$ cat src/rtl/mips_pkg.sv
// rtl/mips_pkg.sv - shared types and constants for the MIPS PC fetch stage
package mips_pkg;

  localparam int unsigned PC_INC = 4;

  typedef enum logic [1:0] {
    BOOT  = 2'd0,
    RUN   = 2'd1,
    HALT  = 2'd2,
    FAULT = 2'd3
  } fetch_state_e;

  typedef enum logic [1:0] {
    SEL_PLUS4  = 2'd0,
    SEL_BRANCH = 2'd1,
    SEL_JUMP   = 2'd2
  } pc_sel_e;

endpackage

$ cat src/rtl/pc_fetch_unit_if.sv
// rtl/pc_fetch_unit_if.sv - control/PC bundle of the fetch stage (stat ports under PC_FETCH_STATS_EN)
interface pc_fetch_unit_if #(
  parameter int PC_W = 32
);
  logic            stall_i;
  logic            branch_i;
  logic            zero_i;
  logic            jump_i;
  logic [25:0]     jump_index_i;
  logic [PC_W-1:0] pc_branch_i;
  logic            halt_i;
  logic [PC_W-1:0] pc_o;
  logic [PC_W-1:0] pc_plus4_o;
  logic            pc_valid_o;
  logic            fault_o;
  logic [PC_W-1:0] fault_pc_o;
`ifdef PC_FETCH_STATS_EN
  logic [31:0]     stat_taken_o;
  logic [31:0]     stat_jump_o;
`endif

  modport master (
    output stall_i, branch_i, zero_i, jump_i, jump_index_i, pc_branch_i, halt_i,
`ifdef PC_FETCH_STATS_EN
    input  stat_taken_o, stat_jump_o,
`endif
    input  pc_o, pc_plus4_o, pc_valid_o, fault_o, fault_pc_o
  );

  modport slave (
    input  stall_i, branch_i, zero_i, jump_i, jump_index_i, pc_branch_i, halt_i,
`ifdef PC_FETCH_STATS_EN
    output stat_taken_o, stat_jump_o,
`endif
    output pc_o, pc_plus4_o, pc_valid_o, fault_o, fault_pc_o
  );

endinterface

$ cat src/rtl/pc_next_sel.sv
// rtl/pc_next_sel.sv - combinational next-PC priority select, jump target and misalign flag
module pc_next_sel
  import mips_pkg::*;
#(
  parameter int PC_W = 32
) (
  input  logic [3:0]      pc_region,
  input  logic            branch,
  input  logic            zero,
  input  logic            jump,
  input  logic [25:0]     jump_index,
  input  logic [PC_W-1:0] pc_branch,
  output pc_sel_e         sel,
  output logic [PC_W-1:0] jump_target,
  output logic            misalign
);

  logic taken;

  assign taken       = branch & zero;
  assign jump_target = {pc_region, jump_index, 2'b00};

  // Jump beats a taken branch; a jump also masks any branch misalignment.
  always_comb begin
    sel      = SEL_PLUS4;
    misalign = 1'b0;
    if (jump) begin
      sel = SEL_JUMP;
    end else if (taken) begin
      sel      = SEL_BRANCH;
      misalign = (pc_branch[1:0] != 2'b00);
    end
  end

endmodule

$ cat src/rtl/pc_fetch_unit.sv
// rtl/pc_fetch_unit.sv - MIPS PC register with boot/run/halt/fault sequencing; PC_FETCH_STATS_EN adds branch/jump counters
module pc_fetch_unit
  import mips_pkg::*;
#(
  parameter logic [31:0] RESET_VECTOR = 32'h0000_0000,
  parameter int          PC_W         = 32
) (
  input  logic             clk,
  input  logic             rst_n,
  pc_fetch_unit_if.slave   bus
);

  fetch_state_e    state_q, state_d;
  logic [PC_W-1:0] pc_q, pc_d;
  logic [PC_W-1:0] fault_pc_q, fault_pc_d;
  logic [PC_W-1:0] pc_plus4;
  logic [PC_W-1:0] jump_target;
  pc_sel_e         sel;
  logic            misalign;
  logic            advance;

  assign pc_plus4 = pc_q + PC_W'(PC_INC);

  pc_next_sel #(.PC_W(PC_W)) u_next_sel (
    .pc_region   (pc_plus4[PC_W-1:PC_W-4]),
    .branch      (bus.branch_i),
    .zero        (bus.zero_i),
    .jump        (bus.jump_i),
    .jump_index  (bus.jump_index_i),
    .pc_branch   (bus.pc_branch_i),
    .sel         (sel),
    .jump_target (jump_target),
    .misalign    (misalign)
  );

  // A RUN cycle where control inputs are honoured.
  assign advance = (state_q == RUN) && !bus.stall_i;

  // Next state and next PC; HALT and FAULT freeze everything until reset.
  always_comb begin
    state_d    = state_q;
    pc_d       = pc_q;
    fault_pc_d = fault_pc_q;
    case (state_q)
      BOOT: state_d = RUN;
      RUN: begin
        if (!bus.stall_i) begin
          if (bus.halt_i) begin
            state_d = HALT;
          end else if (misalign) begin
            state_d    = FAULT;
            fault_pc_d = pc_q;
          end else begin
            case (sel)
              SEL_JUMP:   pc_d = jump_target;
              SEL_BRANCH: pc_d = bus.pc_branch_i;
              default:    pc_d = pc_plus4;
            endcase
          end
        end
      end
      default: ;
    endcase
  end

  // State, PC and fault-PC registers.
  always_ff @(posedge clk or negedge rst_n) begin
    if (!rst_n) begin
      state_q    <= BOOT;
      pc_q       <= PC_W'(RESET_VECTOR);
      fault_pc_q <= '0;
    end else begin
      state_q    <= state_d;
      pc_q       <= pc_d;
      fault_pc_q <= fault_pc_d;
    end
  end

  assign bus.pc_o       = pc_q;
  assign bus.pc_plus4_o = pc_plus4;
  assign bus.pc_valid_o = (state_q == RUN);
  assign bus.fault_o    = (state_q == FAULT);
  assign bus.fault_pc_o = fault_pc_q;

`ifdef PC_FETCH_STATS_EN
  logic [31:0] stat_taken_q;
  logic [31:0] stat_jump_q;

  // Saturating counters of taken aligned branches and jumps seen in RUN.
  always_ff @(posedge clk or negedge rst_n) begin
    if (!rst_n) begin
      stat_taken_q <= '0;
      stat_jump_q  <= '0;
    end else if (advance) begin
      if (sel == SEL_BRANCH && !misalign && stat_taken_q != 32'hFFFF_FFFF)
        stat_taken_q <= stat_taken_q + 32'd1;
      if (sel == SEL_JUMP && stat_jump_q != 32'hFFFF_FFFF)
        stat_jump_q <= stat_jump_q + 32'd1;
    end
  end

  assign bus.stat_taken_o = stat_taken_q;
  assign bus.stat_jump_o  = stat_jump_q;
`else
  logic unused_advance;
  assign unused_advance = advance;
`endif

endmodule

$ cat src/flat_wrapper.sv
// flat-port wrapper written by rule: the top's interface ports become plain ports
module pc_fetch_unit_flat import mips_pkg::*;
#(
  parameter logic [31:0] RESET_VECTOR = 32'h0000_0000,
  parameter int          PC_W         = 32
)
  (clk, rst_n, bus_stall_i, bus_branch_i, bus_zero_i, bus_jump_i, bus_jump_index_i, bus_pc_branch_i, bus_halt_i, bus_pc_o, bus_pc_plus4_o, bus_pc_valid_o, bus_fault_o, bus_fault_pc_o);
  pc_fetch_unit_if #(.PC_W(PC_W)) bus_i ();
  input  logic clk;
  input  logic rst_n;
  input wire logic [$bits(bus_i.stall_i)-1:0] bus_stall_i;
  input wire logic [$bits(bus_i.branch_i)-1:0] bus_branch_i;
  input wire logic [$bits(bus_i.zero_i)-1:0] bus_zero_i;
  input wire logic [$bits(bus_i.jump_i)-1:0] bus_jump_i;
  input wire logic [$bits(bus_i.jump_index_i)-1:0] bus_jump_index_i;
  input wire logic [$bits(bus_i.pc_branch_i)-1:0] bus_pc_branch_i;
  input wire logic [$bits(bus_i.halt_i)-1:0] bus_halt_i;
  output wire logic [$bits(bus_i.pc_o)-1:0] bus_pc_o;
  output wire logic [$bits(bus_i.pc_plus4_o)-1:0] bus_pc_plus4_o;
  output wire logic [$bits(bus_i.pc_valid_o)-1:0] bus_pc_valid_o;
  output wire logic [$bits(bus_i.fault_o)-1:0] bus_fault_o;
  output wire logic [$bits(bus_i.fault_pc_o)-1:0] bus_fault_pc_o;
  assign bus_i.stall_i = bus_stall_i;
  assign bus_i.branch_i = bus_branch_i;
  assign bus_i.zero_i = bus_zero_i;
  assign bus_i.jump_i = bus_jump_i;
  assign bus_i.jump_index_i = bus_jump_index_i;
  assign bus_i.pc_branch_i = bus_pc_branch_i;
  assign bus_i.halt_i = bus_halt_i;
  assign bus_pc_o = bus_i.pc_o;
  assign bus_pc_plus4_o = bus_i.pc_plus4_o;
  assign bus_pc_valid_o = bus_i.pc_valid_o;
  assign bus_fault_o = bus_i.fault_o;
  assign bus_fault_pc_o = bus_i.fault_pc_o;
  pc_fetch_unit #(.RESET_VECTOR(RESET_VECTOR), .PC_W(PC_W)) u_core (.clk(clk), .rst_n(rst_n), .bus(bus_i));
endmodule
$ cat config.mk
export PLATFORM = ihp-sg13g2
export DESIGN_NAME = pc_fetch_unit_flat
export DESIGN_NICKNAME = d
export VERILOG_FILES = /design/src/rtl/mips_pkg.sv /design/src/rtl/pc_fetch_unit_if.sv /design/src/rtl/pc_next_sel.sv /design/src/rtl/pc_fetch_unit.sv /design/src/flat_wrapper.sv
export SDC_FILE = /design/constraint.sdc
export NUM_CORES = 1
export LEC_CHECK = 0
export BUFFER_PORTS_ARGS = -buffer_cell sg13g2_buf_1
export CAP_MARGIN = 20
export CORE_MARGIN = 17
export CORE_UTILIZATION = 53
export CTS_CLUSTER_SIZE = 8
export DETAILED_ROUTE_END_ITERATION = 10
export PLACE_DENSITY = 0.83
export SYNTH_ARGS = -nofsm -noshare
export SYNTH_HDL_FRONTEND = slang
export SYNTH_HIERARCHICAL = 1
export SYNTH_SLANG_ARGS = --single-unit
export TNS_END_PERCENT = 10
$ cat constraint.sdc
create_clock -name clk -period 2.3 [get_ports clk]
set_input_delay 0.23 -clock clk [delete_from_list [all_inputs] [get_ports clk]]
set_output_delay 0.23 -clock clk [all_outputs]
set_load 0.005 [all_outputs]
==> results.toml, run 1 <==
[status]
status = "finished with violations"
violations = "max-fanout violations"

[sta]
grt_setup_unrepaired = "no"
setup_tns_ns = 0
relSlewSlack = 0.7548
skew_ns = 0.005242
hold_ws_ns = 0.1183
worstMarginPinSlew_ns = 0.6149
drv_slew = 0
final.min_clock_period_ns = 2.105
drv_fanout = 1
setup_viol = 0
fin_crit_sh = 0.9154
finalHoldViolCount = 0
fmax_mhz = 475.0

[die]
die_w_um = 155.6
io_pins = 163
core_area_um2 = 14170
rows = 31
tap_cells = 0
die_y_um = 155.6
die-area_um2 = 24220
start_util = 0.5533

[global_route]
antenna_found_initial = 0
track_usage = 0.1113
grt_pass1_wl_um = 30840
first_global_vias = 4412
grt_max_degree = 17
overflow = 0

[pwr]
p_leak_nw = 350.1
p_per_area_nw_per_um2 = 326.6
total_power_mw = 3.009
ir_drop_mv = 5.987

[critical_path]
crit_path_frequent_cell = "buf_1"
cpLargestDelayFamily = "buffers and inverters"
worstPathMaxFanout = 8
path_cells = "nand4_1 > buf_1 > nor4_2 > buf_1 > buf_1 > nand2_1 > xnor2_1 > buf_1"
critPathKind = "flip-flop to primary output"
reg2reg_slack_ns = 0.44
critical_path_required_ns = 2.07
critPathMaxStageDelay_ns = 0.27
timing.rr.end = "u_core/bus.pc_o[30]$_DFFE_PN0P_"
worst-path-buf-inv = 4
worstSetupStartpointType = "flip-flop"
reg2reg_from = "u_core/bus.pc_o[4]$_DFFE_PN0P_"
crit_slowest_cell = "dfrbpq_1"
cp-end-kind = "primary output"
crit_arrival_ns = 1.88
ff2ff_path_depth = 11

[logic_synthesis]
yosysSeqAreaShare = 0.4123
syn_area_um2 = 7842
syn-instance-count = 507
yosysMostFrequentCell = "buf_1"
ys_ff_latch = 66
synth.area.top_cells = "dfrbpq_1 (41%), buf_1 (6.7%), mux2_1 (6.0%)"
yosys.area.top_type = "dfrbpq_1"
synth_top_area_frac = 0.4123
ys_types = 36
synth_top_flop_cell = "dfrbpq_1"
ys_warn_count = 5
synthTopCellsByCount = "buf_1 (72), dfrbpq_1 (66), o21ai_1 (47)"
avgSynthCellArea_um2 = 15.47

[clock_network]
cts-resized-gates = 0
cts_max_path_buffers = 2
clockRootBuffer = "buf_4"
cts_sinks = 66
htreeDepth = 4
cts_tree = "done"
cts.clk_slew.worst_paths_ns = 0.03
postCtsSetupBuffers = 0
clk_latency_ns = 0.33
cts_made_buffers = 17
hold_buffers = 0

[cells_and_area]
fill_cells = 772
drive_above_1_share = 0.05140
area_growth_syn_to_layout_pct = 17.47
multi_input_area_um2 = 3747
n_antenna_cell = 0
fin_nets = 734
register_area_um2 = 3233

[min_path]
hp-class = "input port to asynchronous set/reset pin"

[placement]
gp_congestion = 0.5666
io_buffers = 162
post-dp-hpwl_um = 16060

[drt]
first_pass_iters = 4
drc_errors = 0
wl_per_cell_um = 29.23
ant_nets = 0
drt-initial-drc-count = 268
viasPerCell = 6.407
routed-via-count = 4363
finalWirelength_um = 19900

[job]
maxCapViolations = 0
per-stage QoR:
step           std cells  worst slack, ns  utilization  instance area, um^2
2_1_floorplan        508           0.6618            -                 7849
3_3_place_gp         648           0.5876       0.6157                 8727
3_5_place_dp         648           0.4714       0.6157                 8727
4_1_cts              679           0.1549       0.6487                 9195
5_1_grt              681          0.03616       0.6499                 9212
6_report             681           0.1946       0.6499                 9212
worst max-delay path by stage:
| stage | from | endpoint | slack [ns] | cells past startpoint |
|---|---|---|---|---|
| 2_1_floorplan | u_core/bus.pc_o[11]$_DFFE_PN0P_ | u_core/bus.pc_o[30]$_DFFE_PN0P_ | 0.66 | 13 |
| 3_3_place_gp | u_core/bus.pc_o[4]$_DFFE_PN0P_ | u_core/bus.pc_o[31]$_DFFE_PN0P_ | 0.59 | 9 |
| 3_5_place_dp | u_core/bus.pc_o[4]$_DFFE_PN0P_ | u_core/bus.pc_o[31]$_DFFE_PN0P_ | 0.47 | 9 |
| 4_1_cts | u_core/bus.pc_o[4]$_DFFE_PN0P_ | bus_pc_plus4_o[31] | 0.15 | 6 |
| 5_1_grt | u_core/bus.pc_o[10]$_DFFE_PN0P_ | bus_pc_plus4_o[21] | 0.04 | 8 |
| 6_report | u_core/bus.pc_o[10]$_DFFE_PN0P_ | bus_pc_plus4_o[21] | 0.19 | 8 |
cell type report:
| class | count | share of cell area |
|---|---|---|
| clock buffers | 17 | 0.04254 |
| clock inverters | 14 | 0.008273 |
| inverters | 8 | 0.004727 |
| multi-input cells | 343 | 0.4067 |
| flip-flops and latches | 66 | 0.3510 |
| tie cells | 2 | 0.001576 |
| repair buffers | 231 | 0.1851 |
sequential cells by signal (all words and copies together), names as in the netlist:
register,count
u_core/bus.pc_o,32
u_core/state_q,2
u_core/bus.fault_pc_o,32
placed cells by master, fill, tap and decap left out:
cell,instances
buf_1,223
dfrbpq_1,66
o21ai_1,47
nand2_1,29
nor2_1,28
mux2_1,26
a21oi_1,26
nand3_1,23
inv_1,22
xnor2_1,21
buf_8,17
nand4_1,17
a22oi_1,16
a221oi_1,14
nand2b_1,13
nor3_1,12
a21o_1,12
and2_1,9
xor2_1,9
nor2b_1,8
and3_1,7
buf_2,7
nor4_1,5
or4_1,4
nand3b_1,4
nor4_2,3
nor3_2,3
and3_2,2
tielo,2
buf_4,1
and4_1,1
or2_1,1
mux2_2,1
or3_1,1
nand2_2,1
layer usage:
layer,part of all wire,routed length [um],global-route usage
Metal2,0.49,9680,0.2726
Metal3,0.46,9137,0.1796
Metal4,0.055,1087,0.003383
Metal5,0,0,0
logic make-up after synthesis:
kind of cell / synth area share
XOR/XNOR: 0.05553
AND/OR/NAND/NOR: 0.2076
multiplexers: 0.06271
other: 0.0009256
AO/OA/AOI/OAI: 0.1519
flip-flops: 0.4123
buffers and inverters: 0.1090
where the power goes:
group	internal, mW	switching (mW)
Combinational	0.168	0.230
Sequential	1.65	0.0660
Clock	0.542	0.354
Total	2.36	0.649
Note: power is estimated with default switching activity, not from simulation.
==> inputs of run 2 (changes only) <==
--- a/config.mk
+++ b/config.mk
@@ -12,6 +12,7 @@
 export CTS_CLUSTER_SIZE = 8
 export DETAILED_ROUTE_END_ITERATION = 10
 export PLACE_DENSITY = 0.83
+export SETUP_SLACK_MARGIN = 0.2
 export SYNTH_ARGS = -nofsm -noshare
 export SYNTH_HDL_FRONTEND = slang
 export SYNTH_HIERARCHICAL = 1
==> results.toml, run 2 (synthesized netlist as in run 1, its figures left out) <==
[sta]
fin_crit_sh = 0.8785
drv_fanout = 1
relSlewSlack = 0.7395
skew_ns = 0.003437
setup_tns_ns = 0
grt_setup_unrepaired = "yes"
finalHoldViolCount = 0
setup_viol = 0
fmax_mhz = 494.9
worstMarginPinSlew_ns = 0.6532
final.min_clock_period_ns = 2.020
setup_slack_ns = 0.2795
drv_slew = 0

[critical_path]
ff2ff_path_depth = 12
crit_path_frequent_cell = "buf_1"
reg2reg_slack_ns = 0.61
worstSetupStartpointType = "flip-flop"
cpLargestDelayFamily = "simple AND/OR/NAND/NOR gates"
crit_slowest_cell = "nand4_1"
cp-end-kind = "primary output"
path_cells = "nand4_1 > buf_1 > or4_1 > nor3_1 > xnor2_1 > buf_1"
worst-path-buf-inv = 2
critPathKind = "flip-flop to primary output"
crit_arrival_ns = 1.79
critPathMaxStageDelay_ns = 0.29
worst-path-stages = 6
worstPathMaxFanout = 8
critical_path_required_ns = 2.07

[cells_and_area]
most-common-layout-cells = "buf_1 (225), dfrbpq_1 (66), o21ai_1 (47)"
final_util = 0.6519
mostFrequentLayoutCell = "buf_1"
n_antenna_cell = 0
area_growth_syn_to_layout_pct = 17.84
fill_cells = 767
drive_above_1_share = 0.05263
fin_nets = 737

[die]
die_y_um = 155.6
core_area_um2 = 14170
tap_cells = 0
start_util = 0.5533
io_pins = 163
die_w_um = 155.6
rows = 31
die-area_um2 = 24220

[clock_network]
clockRootBuffer = "buf_4"
cts-resized-gates = 0
cts.clk_slew.worst_paths_ns = 0.03
cts_made_buffers = 17
cts_sinks = 66
cts_tree = "done"
htreeDepth = 4
cts_max_path_buffers = 2
clk_latency_ns = 0.33

[drt]
routed-wl-metal3_um = 9188
first_pass_iters = 4
drc_errors = 0
ant_nets = 0
wl_metal4_um = 893
wl_per_cell_um = 29.18
routed-via-count = 4393
metal2Wirelength_um = 9861
finalWirelength_um = 19960
drt-initial-drc-count = 305
viasPerCell = 6.423

[pwr]
p_leak_nw = 349.4
p_per_area_nw_per_um2 = 325.7
total_power_mw = 3.009
ir_drop_mv = 6.029

[status]
violations = "max-fanout violations"
status = "finished with violations"

[global_route]
grt_max_degree = 17
first_global_vias = 4408
track_usage = 0.1113
overflow = 0
antenna_found_initial = 0
grt_pass1_wl_um = 30840

[placement]
gp_congestion = 0.5666
detailedPlace.worstSlack_ns = 0.4714
io_buffers = 162
post-dp-hpwl_um = 16060

[min_path]
hp-class = "input port to asynchronous set/reset pin"

[job]
maxCapViolations = 0
run 2: changes by cell type in the layout (fill, tap and decap cells not counted), sizes merged:
cell and delta:
buf +3
run 2: path summary, 6_finish.rpt:
kind | startpoint | end
setup / recovery | u_core/bus.pc_o[4]$_DFFE_PN0P_ | bus_pc_plus4_o[19]
hold / removal | rst_n | u_core/bus.fault_pc_o[31]$_DFFE_PN0P_
setup reg to reg | u_core/bus.pc_o[6]$_DFFE_PN0P_ | u_core/bus.pc_o[31]$_DFFE_PN0P_
hold reg to reg | u_core/bus.fault_pc_o[14]$_DFFE_PN0P_ | u_core/bus.fault_pc_o[14]$_DFFE_PN0P_
max in group asynchronous | rst_n | u_core/bus.pc_o[14]$_DFFE_PN0P_
min in group clk | bus_jump_index_i[7] | u_core/bus.pc_o[9]$_DFFE_PN0P_
run 2: per-layer routing:
layer   global-route usage  part of all wire  vias up
Metal1                   -                 -     2142
Metal2              0.2761              0.49     2046
Metal3              0.1770              0.46      199
Metal4            0.003383             0.045        6
Metal5                   0           0.00095        -
run 2: final cells by class:
class                   count  area (um^2)  share of cell area
clock buffers              17        391.9             0.04241
clock inverters            14        76.20            0.008247
inverters                   8        43.55            0.004712
multi-input cells         343         3747              0.4055
flip-flops and latches     66         3233              0.3499
tie cells                   2        14.52            0.001571
repair buffers            234         1735              0.1877
run 2: what timing repair did:
action	CTS	global route
endpoints found under the setup margin	2	11
setup buffers	1	4
pin swaps	1	4
hold buffers	0	0
run 2: metrics by stage:
stage	hold slack, ns	instances	instance area (um^2)
after detailed placement	0.2761	648	8727
after global placement	0.2708	648	8727
after floorplan	0.2702	508	7849
after CTS	0.1053	680	9210
final	0.1207	684	9241
after global routing	0.09916	684	9241
run 2: power by group:
part | internal (mW) | switching (mW)
Clock | 0.542 | 0.354
Sequential | 1.65 | 0.0659
Combinational | 0.168 | 0.230
==> inputs of run 3 (changes only) <==
--- a/config.mk
+++ b/config.mk
@@ -5,10 +5,11 @@
 export SDC_FILE = /design/constraint.sdc
 export NUM_CORES = 1
 export LEC_CHECK = 0
+export ABC_AREA = 1
 export BUFFER_PORTS_ARGS = -buffer_cell sg13g2_buf_1
 export CAP_MARGIN = 20
 export CORE_MARGIN = 17
-export CORE_UTILIZATION = 53
+export CORE_UTILIZATION = 50
 export CTS_CLUSTER_SIZE = 8
 export DETAILED_ROUTE_END_ITERATION = 10
 export PLACE_DENSITY = 0.83
==> results.toml, run 3 <==
[sta]
skew_ns = 0.003770
drv_fanout = 1
finalHoldViolCount = 0
fmax_mhz = 368.0
setup_tns_ns = -3.176
drv_slew = 0
final.min_clock_period_ns = 2.717
grt_setup_unrepaired = "yes"
hold_ws_ns = 0.08717
setup_slack_ns = -0.4172
worstMarginPinSlew_ns = 0.3990
fin_crit_sh = 1.181
relSlewSlack = 0.8409
setup_viol = 16

[global_route]
first_global_vias = 3845
overflow = 0
grt_pass1_wl_um = 25780
grt_max_degree = 17
track_usage = 0.1071
antenna_found_initial = 0

[clock_network]
clockRootBuffer = "buf_4"
cts_max_path_buffers = 2
cts_sinks = 66
htreeDepth = 4
clk_latency_ns = 0.33
cts.clk_slew.worst_paths_ns = 0.03
cts_tree = "done"
cts_made_buffers = 17

[critical_path]
crit_arrival_ns = 2.49
worstSetupStartpointType = "flip-flop"
critPathKind = "flip-flop to primary output"
crit_end = "bus_pc_plus4_o[5]"
critPathLaunch = "u_core/bus.pc_o[3]$_DFFE_PN0P_"
crit_slowest_cell = "dfrbpq_2"
timing.rr.end = "u_core/bus.pc_o[5]$_DFFE_PN0P_"
worst-path-buf-inv = 26
reg2reg_slack_ns = -0.35
crit_path_frequent_cell = "buf_1"
reg2reg_from = "u_core/bus.pc_o[3]$_DFFE_PN0P_"
critical_path_required_ns = 2.07
worstPathMaxFanout = 2
ff2ff_path_depth = 36
worst-path-stages = 30
cpLargestDelayFamily = "buffers and inverters"
critPathMaxStageDelay_ns = 0.19
cp-end-kind = "primary output"

[placement]
detailedPlace.worstSlack_ns = -0.08987
place_inst = 567
gp_congestion = 0.6042
post-dp-hpwl_um = 13090
dpl-instance-area_um2 = 7475
io_buffers = 162

[status]
violations = "max-fanout violations, negative setup slack"
status = "finished with violations"

[cells_and_area]
most-common-layout-cells = "buf_1 (242), nand2_1 (70), dfrbpq_1 (62)"
mostFrequentLayoutCell = "buf_1"
drive_above_1_share = 0.1089
area_growth_syn_to_layout_pct = 32.96
instances_no_fill = 652
final_util = 0.6872
n_antenna_cell = 0
stdcell_area_um2 = 8461
fin_nets = 705

[logic_synthesis]
avgSynthCellArea_um2 = 15.44
yosysMostFrequentCell = "nand2_1"
ys_ff_latch = 66
yosysSeqAreaShare = 0.5082
ys_warn_count = 5
ys_types = 25
synth_top_area_frac = 0.5082
syn_area_um2 = 6363
yosys.area.top_type = "dfrbpq_1"
synth_top_flop_cell = "dfrbpq_1"
syn-instance-count = 412
synthTopCellsByCount = "nand2_1 (72), dfrbpq_1 (66), buf_1 (57)"
synth.area.top_cells = "dfrbpq_1 (51%), nand2_1 (8.2%), a221oi_1 (6.6%)"

[drt]
drc_errors = 0
first_pass_iters = 5
wl_per_cell_um = 26.75
drt-initial-drc-count = 377
finalWirelength_um = 17440
ant_nets = 0
routed-via-count = 3804
viasPerCell = 5.834

[pwr]
total_power_mw = 4.831
p_per_area_nw_per_um2 = 571.0
p_leak_nw = 291.2
ir_drop_mv = 6.308

[die]
die_y_um = 146.8
die_w_um = 146.8
core_area_um2 = 12310
die-area_um2 = 21550
rows = 29
io_pins = 163
tap_cells = 0
start_util = 0.5168

[job]
maxCapViolations = 0

[min_path]
hp-class = "input port to flip-flop"
[run 3: power by group]
| part | internal [mW] | switching, mW | total (mW) |
|---|---|---|---|
| Clock | 0.541 | 0.337 | 0.878 |
| Combinational | 0.700 | 0.846 | 1.55 |
| Sequential | 2.17 | 0.240 | 2.41 |
| Total | 3.41 | 1.42 | 4.83 |
[run 3: kinds of logic (layout without fill, tap and decap cells)]
group                     count (synthesis)  in the layout  synth area share
muxes                                     2              2          0.005704
other                                     1              2          0.001141
xor gates and xnor gates                 21             21           0.04791
AOI/OAI and AO/OA                        98             98            0.1746
and+or+nand+nor                         122            122            0.1554
buffers and inverters                   102            341            0.1069
DFF                                      66             66            0.5082
[run 3: timing repair]
item / CTS / global route
hold buffers: 0 / 0
resized for setup: 17 / 24
pin swaps: 15 / 15
setup buffers: 47 / 7
endpoints found under the setup margin: 17 / 34
[run 3: worst min-delay path by stage]
stage | startpoint | to | slack, ns | cells past startpoint
2_1_floorplan | u_core/bus.fault_pc_o[10]$_DFFE_PN0P_ | u_core/bus.fault_pc_o[10]$_DFFE_PN0P_ | 0.28 | 2
3_3_place_gp | u_core/bus.fault_pc_o[27]$_DFFE_PN0P_ | u_core/bus.fault_pc_o[27]$_DFFE_PN0P_ | 0.27 | 2
3_5_place_dp | u_core/bus.fault_pc_o[2]$_DFFE_PN0P_ | u_core/bus.fault_pc_o[2]$_DFFE_PN0P_ | 0.28 | 2
4_1_cts | bus_halt_i | u_core/state_q[0]$_DFFE_PN0P_ | 0.07 | 2
5_1_grt | bus_halt_i | u_core/state_q[0]$_DFFE_PN0P_ | 0.05 | 2
6_report | bus_halt_i | u_core/state_q[0]$_DFFE_PN0P_ | 0.09 | 2
[run 3: metal layers]
metal / track usage / wire length (um) / up-vias
Metal1: - / - / 1893
Metal5: 0 / 30 / -
Metal2: 0.2750 / 8915 / 1716
Metal4: 0.007270 / 1278 / 2
Metal3: 0.1607 / 7219 / 193
[run 3: cell type report]
class                      count  area, um^2
timing repair buffer         266        2003
multi-input combinational    243        2488
tie                            2       14.52
sequential                    66        3241
fill                         608        3852
clock buffer                  17       391.9
clock inverter                14       76.20
inverter                      44       246.8
